===== src/rtl/lc_1313_decompress_rle.sv =====
// Run-length decoder: expands each (count, value) pair into `count` copies of `value`
// on an AXI-stream style output. The two-state FSM holds off new pairs while a run
// is being emitted; every output except in_tready comes straight from a flop.
module lc_1313_decompress_rle #(
  parameter int DATA_SIZE = 32,
  parameter int CNT_SIZE  = 8
) (
  input  logic                 clk,
  input  logic                 rst,
  input  logic [CNT_SIZE-1:0]  in_tfreq,
  input  logic [DATA_SIZE-1:0] in_tdata,
  input  logic                 in_tvalid,
  input  logic                 in_tlast,
  output logic                 in_tready,
  output logic [DATA_SIZE-1:0] out_tdata,
  output logic                 out_tvalid,
  output logic                 out_tlast,
  input  logic                 out_tready,
  output logic                 frame_done
);

  typedef enum logic {IDLE, EMIT} state_t;

  state_t               state_q, state_d;
  logic [DATA_SIZE-1:0] val_q, val_d;
  logic [CNT_SIZE-1:0]  rem_q, rem_d;
  logic                 last_q, last_d;
  logic                 vld_q, vld_d;
  logic                 olast_q, olast_d;
  logic                 fdone_q, fdone_d;

  // Count values used to predict the final beat one cycle ahead, so out_tlast can be a flop.
  localparam logic [CNT_SIZE-1:0] CNT_ONE = CNT_SIZE'(1);
  localparam logic [CNT_SIZE-1:0] CNT_TWO = CNT_SIZE'(2);

  // Ready is the only combinational output; it is forced low during reset.
  assign in_tready  = (state_q == IDLE) && !rst;
  assign out_tdata  = val_q;
  assign out_tvalid = vld_q;
  assign out_tlast  = olast_q;
  assign frame_done = fdone_q;

  // Next-state and registered-output computation.
  always_comb begin
    state_d = state_q;
    val_d   = val_q;
    rem_d   = rem_q;
    last_d  = last_q;
    vld_d   = vld_q;
    olast_d = olast_q;
    fdone_d = 1'b0;
    case (state_q)
      IDLE: begin
        if (in_tvalid) begin
          if (in_tfreq != '0) begin
            state_d = EMIT;
            val_d   = in_tdata;
            rem_d   = in_tfreq;
            last_d  = in_tlast;
            vld_d   = 1'b1;
            olast_d = in_tlast && (in_tfreq == CNT_ONE);
          end else begin
            // Empty run: nothing to emit, but an empty final pair still closes the frame.
            fdone_d = in_tlast;
          end
        end
      end
      EMIT: begin
        if (vld_q && out_tready) begin
          if (rem_q == CNT_ONE) begin
            state_d = IDLE;
            rem_d   = '0;
            vld_d   = 1'b0;
            olast_d = 1'b0;
            fdone_d = last_q;
            last_d  = 1'b0;
          end else begin
            rem_d   = rem_q - CNT_ONE;
            olast_d = last_q && (rem_q == CNT_TWO);
          end
        end
      end
      default: state_d = IDLE;
    endcase
  end

  // State registers; reset aborts any run in progress immediately.
  always_ff @(posedge clk or posedge rst) begin
    if (rst) begin
      state_q <= IDLE;
      val_q   <= '0;
      rem_q   <= '0;
      last_q  <= 1'b0;
      vld_q   <= 1'b0;
      olast_q <= 1'b0;
      fdone_q <= 1'b0;
    end else begin
      state_q <= state_d;
      val_q   <= val_d;
      rem_q   <= rem_d;
      last_q  <= last_d;
      vld_q   <= vld_d;
      olast_q <= olast_d;
      fdone_q <= fdone_d;
    end
  end

endmodule


===== config.mk =====
export PLATFORM = ihp-sg13g2
export DESIGN_NAME = lc_1313_decompress_rle
export DESIGN_NICKNAME = d
export VERILOG_FILES = /design/src/rtl/lc_1313_decompress_rle.sv
export SDC_FILE = /design/constraint.sdc
export NUM_CORES = 1
export LEC_CHECK = 0
export ABC_CLOCK_PERIOD_IN_PS = 1500
export BUFFER_PORTS_ARGS = -buffer_cell sg13g2_buf_4
export CAP_MARGIN = 20
export CORE_MARGIN = 18
export CORE_UTILIZATION = 25
export DETAILED_ROUTE_END_ITERATION = 10
export PLACE_DENSITY_LB_ADDON = 0.25
export SETUP_SLACK_MARGIN = 0.5
export SYNTH_ARGS = -nofsm -noshare
export SYNTH_HDL_FRONTEND = slang
export SYNTH_SLANG_ARGS = --single-unit

===== constraint.sdc =====
create_clock -name clk -period 1.5 [get_ports clk]
set_input_delay 0.45 -clock clk [delete_from_list [all_inputs] [get_ports clk]]
set_output_delay 0.45 -clock clk [all_outputs]
set_load 0.02 [all_outputs]

; Word level (Yosys, flattened, before mapping)
; Cells that the tools add are included.
[totals]
ff_bits = 45
word_cells = 53
out_inout_bits = 36
in_bits = 45
[op_classes]
reduce_logical = 9
n_addsub = 1
n_eq_ne = 7
n_bitwise = 1
n_mux = 28
[ops]
columns = cell, n
row1 = $mux 8, 4
row2 = $mux 1, 18
row3 = $eq 8x1->1 const B, 2
row4 = $pmux 8 s2, 1
row5 = $pmux 1 s2, 5
row6 = $eq 8x2->1 const B, 1
row7 = $reduce_bool 8->1, 1
row8 = $sub 8x1->8 const B, 1
row9 = $ne 2x1->1 const B, 3
row10 = $reduce_and 3->1, 2
row11 = $logic_and 1x1->1, 4
row12 = $reduce_and 4->1, 1
row13 = $ne 2x2->1 const B, 1
row14 = $logic_not 1->1, 1
row15 = $not 1->1, 1

; Depth between registers and ports, before layout
; Gate-level depths: netlist (run 1).
[logic_depth]
ltp_word = 5
mapped_depth = 6
mapped_depth_nobuf = 4

; Worst setup path after synthesis (run 1)
; Ideal clock, no wire load.
[synth_path]
path_type = input-to-reg
startpoint = in in_tfreq[6]
endpoint = reg rem_q[4]
cell_stages = 5
arrival_ns = 1.083
required_ns = 1.361
path_buffers = 1
path_slack_ns = 0.279
setup_ns = 0.139
path_cell_list = nor4_2 a21oi_1 buf_4 nand2b_2 a221oi_1
[synth_between]
elab_chain_len = 3
[synth_lines]
columns = element, line
row1 = start: declaration, 10  ; input logic [CNT_SIZE-1:0] in_tfreq,
row2 = $reduce_bool 8->1, 55  ; if (in_tfreq != '0) begin
row3 = $ne 2x1->1 (no line), n/a
row4 = $reduce_and 3->1 (no line), n/a
row5 = end signal: assignment, 100  ; rem_q <= rem_d;
row6 = end: declaration, 26  ; logic [CNT_SIZE-1:0] rem_q, rem_d;
; No other way between the ends.
; A chain may end at the register's enable or synchronous reset.

; Worst setup path after layout (run 1)
[layout_path]
startpoint = in in_tfreq[3]
endpoint = reg rem_q[0]
; The elaborated chain is that of the path after synthesis.

==> results of run 1 <==
-- how the worst min path moves through the flow --
stage                        start  endpoint  slack (ps)
after floorplan           rem_q[6]  rem_q[6]         270
after global placement    rem_q[6]  rem_q[6]         290
after detailed placement  rem_q[6]  rem_q[6]         300
after CTS                 rem_q[6]  rem_q[6]         310
after global routing      rem_q[6]  rem_q[6]         350
final                     rem_q[6]  rem_q[6]         330
-- logic make-up (layout without fill, tap and decap cells) --
logic type      Yosys count  after routing  share of synthesized area, %
compound gates           25             25                          6.54
simple gates             48             48                          12.8
mux                      35             35                          17.1
buf+inv                  16            178                          4.15
flops                    45             45                          59.4
-- stage by stage --
step | area, um2 | instances
after floorplan | 3740 | 169
after global placement | 4960 | 264
after detailed placement | 4960 | 264
after CTS | 5500 | 295
after global routing | 6290 | 331
final | 6290 | 331
-- power by group --
group	internal (uW)	switching [uW]
clock	227	275
combinational	412	247
sequential	1870	113
-- flip-flops by register name, summed over array words and instances, names as in the netlist --
| signal | flops |
|---|---|
| frame_done | 1 |
| last_q | 1 |
| out_tdata | 32 |
| out_tlast | 1 |
| out_tvalid | 1 |
| rem_q | 8 |
| state_q | 1 |
-- worst register-to-register path: stages, from the launching register on --
cell      delay [ps]
dfrbpq_2         230
nor2b_2          180
nand4_1          160
buf_2            130
o21ai_1          100
a22oi_1           80
-- cell usage after synthesis --
cell type and count:
nor2b_2 1, a21oi_1 3, a221oi_1 1, or2_1 5, nand2b_1 2, and3_1 1, inv_1 8, nor4_2 2
mux2_1 35, nand2b_2 1, a22oi_1 4, buf_8 1, nor3_1 4, nand3b_1 4, or4_1 1, nand2_1 8
nor4_1 1, buf_1 2, dfrbpq_1 45, buf_4 5, nor2b_1 3, nand4_1 2, a21o_1 1, o21ai_1 16
and4_1 1, nor2_1 7, nand3_1 5
-- placed cells by master (no fill, tap or decap), types with 2 or more instances in the layout --
cell,count
buf_4,51
nand2_1,8
o21ai_1,16
nand4_1,2
nor2b_1,3
nor2_2,3
mux2_1,35
dfrbpq_2,32
nor3_2,2
nor2_1,4
inv_1,10
a21oi_1,2
nand3b_1,4
buf_2,6
dfrbpq_1,13
buf_16,7
or2_1,5
buf_1,59
nor4_2,2
nand2b_1,2
buf_8,44
nor3_1,2
a22oi_1,4
nand3_1,5
-- per-layer routing --
metal | up-vias | global-route usage [%] | routed length (um)
Metal5 | - | 0 | 0
Metal4 | 0 | 0 | 18
Metal3 | 8 | 7.88 | 3840
Metal2 | 769 | 10.6 | 4800
Metal1 | 960 | - | -
-- what timing repair did --
item                       4_1_cts  5_1_grt
pin swaps                       16        6
gates cloned                     0        0
resized for setup               32       76
setup buffers                   19       36
hold buffers                     0        0
setup endpoints to repair       53       80
-- area by class of cell --
class	instances	area, um2	share of cell area, %
clock buffers	9	131	2.08
repair buffers	158	2450	38.9
flip-flops and latches	45	2260	35.9
inverters	8	49.0	0.778
multi-input cells	108	1390	22.1
clock inverters	3	16.3	0.259
==> flow_summary.toml, run 1 <==
[cells_and_area]
fillers = 893
syn_to_final_growth_pct = 69.5
final_core_util_pct = 42.8
num_antenna_cells = 0
nets = 375
drive_above_1_share_pct = 45.9

[floorplan]
rows = 32
design.die.area_um2 = 24900
core_area_um2 = 14700
die_h_um = 158
num_io_pins = 81
n_tap_cell = 0
fp.dieW_um = 158
initial_core_util_pct = 25.3

[place]
port_buffers = 80
dp_slack_ps = 41.9
hpwl_um = 6260
gp_congestion = 0.500

[global_route]
grt_pass1_wl_um = 12300
antenna_found_initial = 0
grt_max_degree = 9
grt_pass1_vias = 1830
grt_util_all_layers_pct = 4.55
overflow = 0

[synthesis]
netlist_area_um2 = 3710
syn_nets = 214
ys_ff_latch = 45
syn-instance-count = 169
synth_area_leaders = "dfrbpq_1, mux2_1, o21ai_1, buf_4, nand2_1"
syn_avg_cell_area_um2 = 22.0
synth_warnings = 1
ys_seq_area_share_pct = 59.4
synth_cell_types = 27
yosysTopAreaCell = "dfrbpq_1"
synth_top_cell_area_share_pct = 59.4

[worst_setup_path]
crit_family = "buffers and inverters"
crit_chain = "buf_8 > nor4_2 > a21oi_2 > buf_8 > buf_16 > o21ai_1 > nand3_1"
critical_path_class = "in -> reg"
startpoint_type = "input pin"
crit_top_cell = "buf_8"
worst_ep_required_time_ps = 1610
path_buf_inv = 3
endpoint = "rem_q[0]"
reg2reg_to = "rem_q[5]"
slowest_delay_ps = 180
worstReg2RegStart = "state_q"
r2r_setup_slack_ps = 500
r2r_cells = 5
crit_slowest_cell = "nor4_2"
path_max_fanout = 7
cp-end-kind = "register"
arrival_ps = 1230
crit_path_start = "in_tfreq[3]"
cp.depth = 7

[sta]
setup_viol = 0
period_share_pct = 74.3
finalHoldWorstSlack_ps = 325
finalClockSkew_ps = 5.03
hold_viol = 0
min_period_ps = 1110
tightest_slew_ps = 175
setup_ws_ps = 386
fmax_mhz = 897
slew_violations = 0
fanout_violations = 0
finalSetupTns_ps = 0
relSlewSlack_pct = 93.0
grt_setup_unrepaired = "yes"

[power]
power_density_nw_per_um2 = 499
ir_worst_vdd_uv = 4260
p_total_uw = 3140
power.leakage_uw = 0.587

[min_path]
min_path_type = "reg -> reg"
whs_path_depth = 2

[route]
routedWlPerCell_um = 26.2
drc_errors = 0
ant_nets = 0
drt-pass1-iter-count = 4
postRouteWirelength_um = 8660
routed_via_density = 5.25
vias = 1737
drt_iter0_markers = 53

[clock_network]
clock-sinks = 45
htreeDepth = 3
root_buffer = "buf_4"
worst_skew_pair.late_latency_ps = 240
clk_pin_slew_ps = 50
cts_tree = "built"
cts_buffers = 9
clock_path_buffers = 2

[run]
drv_cap = 0

[status]
outcome = "finished clean"
No activity file was read; power rests on OpenSTA's default activity.
==> run 2, diff against run 1 <==
- ABC_AREA: default -> 1
- ABC_CLOCK_PERIOD_IN_PS: 1500 -> 1050
- clock period: 1.5 -> 1.05 ns (I/O delays scaled with it)
==> flow_summary.toml, run 2 <==
[sta]
finalClockSkew_ps = 7.60
setup_viol = 0
fanout_violations = 0
hold_viol = 0
fmax_mhz = 1030
period_share_pct = 92.8
tightest_slew_ps = 176
relSlewSlack_pct = 93.0
setup_ws_ps = 75.8
slew_violations = 0
grt_setup_unrepaired = "yes"
min_period_ps = 974

[route]
routed_via_density = 5.06
ant_nets = 0
highest_layer = "Metal4"
wl_metal2_um = 4820
postRouteWirelength_um = 8650
routedWlPerCell_um = 25.2
routed-wl-metal3_um = 3810
drt_iter0_markers = 43
drt-pass1-iter-count = 4
vias = 1735
wl_metal4_um = 24
drc_errors = 0

[floorplan]
rows = 32
n_tap_cell = 0
die_h_um = 158
core_area_um2 = 14700
fp.dieW_um = 158
initial_core_util_pct = 25.4
num_io_pins = 81
design.die.area_um2 = 25100

[worst_setup_path]
path_max_fanout = 2
worst_ep_required_time_ps = 730
startpoint_type = "register"
cp-end-kind = "primary output"
critical_path_class = "reg -> out"
arrival_ps = 660

[synthesis]
synth_warnings = 1
synth_top_cell_area_share_pct = 59.0
netlist_area_um2 = 3740
synth_cell_types = 22
syn-instance-count = 183
ys_seq_area_share_pct = 59.0
synth.most_common_cell = "dfrbpq_1"
syn_avg_cell_area_um2 = 20.4
ys_ff_latch = 45
synthFlopType = "dfrbpq_1"
yosysTopAreaCell = "dfrbpq_1"
synthTopCellsByCount = "dfrbpq_1, mux2_1, nand2_1"
syn_nets = 228
synth_area_leaders = "dfrbpq_1, mux2_1, nand2_1, buf_8, nor2_1"

[global_route]
grt_max_degree = 9
grt_util_all_layers_pct = 4.82
grt_pass1_wl_um = 13000
antenna_found_initial = 0
overflow = 0
grt_pass1_vias = 1948

[place]
hpwl_um = 6360
placed_cells_incl_taps = 289
port_buffers = 80
gp_congestion = 0.485
dp_slack_ps = -152

[cells_and_area]
drive_above_1_share_pct = 50.4
final_cell_mix = "buf_4, buf_1, buf_8"
nets = 387
fillers = 886
largest_register_ffs = 32
final_core_util_pct = 43.5
multiInputGateArea_um2 = 1390
regArea_um2 = 2270
num_antenna_cells = 0
syn_to_final_growth_pct = 71.4
instances_no_fill = 343

[power]
power_density_nw_per_um2 = 1230
power.leakage_uw = 0.587
ir_worst_vdd_uv = 14800
p_total_uw = 7870

[min_path]
min_path_type = "in -> reg"

[status]
outcome = "finished clean"

[run]
drv_cap = 0

[clock_network]
cts_buffers = 9
worst_skew_pair.late_latency_ps = 240
clock-sinks = 45
clock_path_buffers = 2
clk_pin_slew_ps = 50
root_buffer = "buf_4"
postCtsHoldBufs = 0
cts_tree = "built"
htreeDepth = 3
[run 2: final timing paths]
path,from,end,slack [ps],cells past startpoint
max,state_q,in_tready,80,3
min,in_tdata[16],out_tdata[16],270,2
max reg2reg,state_q,out_tdata[5],110,7
min reg2reg,last_q,last_q,310,2
max in group asynchronous,rst,out_tdata[9],500,4
min in group asynchronous,rst,out_tdata[31],310,2
[run 2: final cells by class]
cell class	count	area share (%)
sequential	45	35.4
timing repair buffer	155	39.2
clock buffer	9	2.04
multi-input combinational	120	21.7
clock inverter	3	0.255
inverter	11	1.42
[run 2: repair_timing]
action / CTS / global route
pin swaps: 11 / 10
endpoints found under the setup margin: 97 / 81
setup buffers: 39 / 3
gates resized for setup: 98 / 10
[run 2: worst max-delay path, stage by stage, from the launching register on]
cell	delay, ps
dfrbpq_2	200
buf_8	80
nor2_2	60
buf_8	80
[run 2: where the power goes]
part           switching [uW]  internal [uW]  total (uW)
Sequential                382           3510        3890
Clock                     410            324         734
Combinational            1150           2100        3240
[run 2: logic make-up (layout without fill, tap and decap cells)]
logic type / count (synthesis) / in the layout / share of synthesized area [%]
AO/OA/AOI/OAI: 16 / 16 / 4.07
XOR/XNOR: 1 / 1 / 0.388
buffers and inverters: 18 / 178 / 5.19
flip-flops: 45 / 45 / 59.0
multiplexers: 32 / 32 / 15.5
AND/OR/NAND/NOR: 71 / 71 / 15.9
[run 2: through the flow]
| stage | instance area, um2 | setup TNS, ps | hold slack (ps) |
|---|---|---|---|
| 2_1_floorplan | 3780 | 0 | 276 |
| 4_1_cts | 6270 | 0 | 255 |
| 6_report | 6410 | 0 | 268 |
| 5_1_grt | 6410 | 0 | 236 |
| 3_5_place_dp | 5200 | -5170 | 287 |
| 3_3_place_gp | 5200 | -4960 | 295 |
[run 2: routing by layer]
layer / vias up / GRT usage [%]
Metal3: 8 / 7.89
Metal2: 754 / 11.8
Metal5: - / 0
Metal4: 0 / 0
Metal1: 973 / -
==> run 3, diff against run 2 <==
- PLACE_DENSITY_LB_ADDON: 0.25 -> 0.3
==> flow_summary.toml, run 3 (synthesis results as in run 2) <==
[clock_network]
clk_pin_slew_ps = 50
htreeDepth = 3
cts_buffers = 9
cts_tree = "built"
clock-sinks = 45
clock_path_buffers = 2
worst_skew_pair.late_latency_ps = 230
root_buffer = "buf_4"
postCtsHoldBufs = 0

[cells_and_area]
instances_no_fill = 350
final_core_util_pct = 43.2
num_antenna_cells = 0
nets = 394
syn_to_final_growth_pct = 70.5
multiInputGateArea_um2 = 1400
fillers = 911
layout_commonest_cell = "buf_1"
final_cell_mix = "buf_1, buf_4, buf_8"
regArea_um2 = 2270
drive_above_1_share_pct = 50.6
largest_register_ffs = 32

[worst_setup_path]
path_buf_inv = 2
critical_path_class = "reg -> out"
crit_family = "flip-flops"
crit_chain = "buf_8 > nor2_2 > buf_8"
worst_ep_required_time_ps = 730
path_max_fanout = 2
startpoint_type = "register"
slowest_delay_ps = 210
crit_top_cell = "buf_8"
arrival_ps = 670
crit_slowest_cell = "dfrbpq_2"
cp-end-kind = "primary output"

[power]
power_density_nw_per_um2 = 1230
pwr-share-seq_pct = 49.7
clkPwrFrac_pct = 9.2
power.leakage_uw = 0.584
internal-power_uw = 5890
sw_frac_of_total_pct = 24.8
p_comb_share_pct = 41.1
p_switching_uw = 1950
ir_worst_vdd_uv = 10500

[sta]
slew_violations = 0
tightest_slew_ps = 193
fanout_violations = 0
hold_viol = 0
grt_setup_unrepaired = "yes"
period_share_pct = 93.3
setup_viol = 0
fmax_mhz = 1020
min_period_ps = 980
finalHoldWorstSlack_ps = 252
finalSetupTns_ps = 0
setup_ws_ps = 69.9
relSlewSlack_pct = 92.3
finalClockSkew_ps = 5.64

[route]
drt-pass1-iter-count = 4
drc_errors = 0
wl_metal2_um = 4930
drt_iter0_markers = 68
wl_metal4_um = 48
routedWlPerCell_um = 25.3
routed-wl-metal3_um = 3880
vias = 1726
postRouteWirelength_um = 8870
routed_via_density = 4.93
ant_nets = 0

[global_route]
grt_util_all_layers_pct = 4.90
grt_pass1_wl_um = 13300
grt_max_degree = 9
grt_pass1_vias = 1942
overflow = 0
antenna_found_initial = 0

[floorplan]
num_io_pins = 81
core_area_um2 = 14700
n_tap_cell = 0
design.die.area_um2 = 25100
fp.dieW_um = 158
initial_core_util_pct = 25.4
rows = 32
die_h_um = 158

[min_path]
min_path_type = "in -> reg"

[place]
gp_congestion = 0.481
placed_cells_incl_taps = 291
hpwl_um = 6400
dp_slack_ps = -148
port_buffers = 80

[run]
drv_cap = 0

[status]
outcome = "finished clean"
## run 3: changes by cell type in the layout (fill, tap and decap cells not counted), moves of 2 or more
| cell | before | now |
|---|---|---|
| buf_1 | 52 | 58 |
| buf_16 | 9 | 5 |
| nand2_1 | 22 | 19 |
| nand2_2 | 10 | 13 |
| buf_4 | 52 | 54 |
| buf_8 | 44 | 46 |
## run 3: cell type report
type	count	area share [%]
Multi-Input combinational cell	120	21.9
Clock inverter	3	0.256
Sequential cell	45	35.6
Inverter	11	1.62
Timing Repair Buffer	162	38.6
Clock buffer	9	2.05
## run 3: repair_timing
action / 4_1_cts / 5_1_grt
pin swaps: 6 / 7
endpoints found under the setup margin: 104 / 81
gates resized for setup: 93 / 24
setup buffers: 39 / 8
hold endpoints to repair: 0 / 0
## run 3: power by group through the flow
stage	clock network, uW	registers (uW)	logic, uW
2_1_floorplan	0	3990	853
3_3_place_gp	0	3730	2220
3_5_place_dp	0	3730	2240
4_1_cts	754	3870	3110
5_1_grt	816	3960	3470
6_report	720	3900	3220
## run 3: path summary, 6_finish.rpt
check	from	endpoint	slack, ps	depth (start not counted)
max	state_q	in_tready	70	3
min	in_tvalid	frame_done	250	3
max reg2reg	state_q	out_tlast	100	8
min reg2reg	last_q	last_q	300	2
max in group asynchronous	rst	out_tdata[22]	540	3
min in group asynchronous	rst	out_tdata[8]	310	2
## run 3: stage by stage
step	total power [uW]	instance area (um2)
detailed placement	5970	5180
global placement	5950	5180
CTS	7740	6120
finish	7840	6370
global route	8250	6370
floorplan	4840	3780
## run 3: worst reg2reg max path, stage by stage (launching register included)
cell	delay (ps)
dfrbpq_2	210
buf_2	80
buf_8	80
nand3_1	50
inv_1	40
buf_1	70
a21oi_2	170
nand2_1	80
o21ai_1	50
## run 3: per-layer routing
layer   up-vias  GRT usage, %  part of all wire [%]
Metal1      979             -                     -
Metal3       14          7.77                    44
Metal4        0             0                  0.54
Metal2      733          12.3                    56
Metal5        -             0                     0
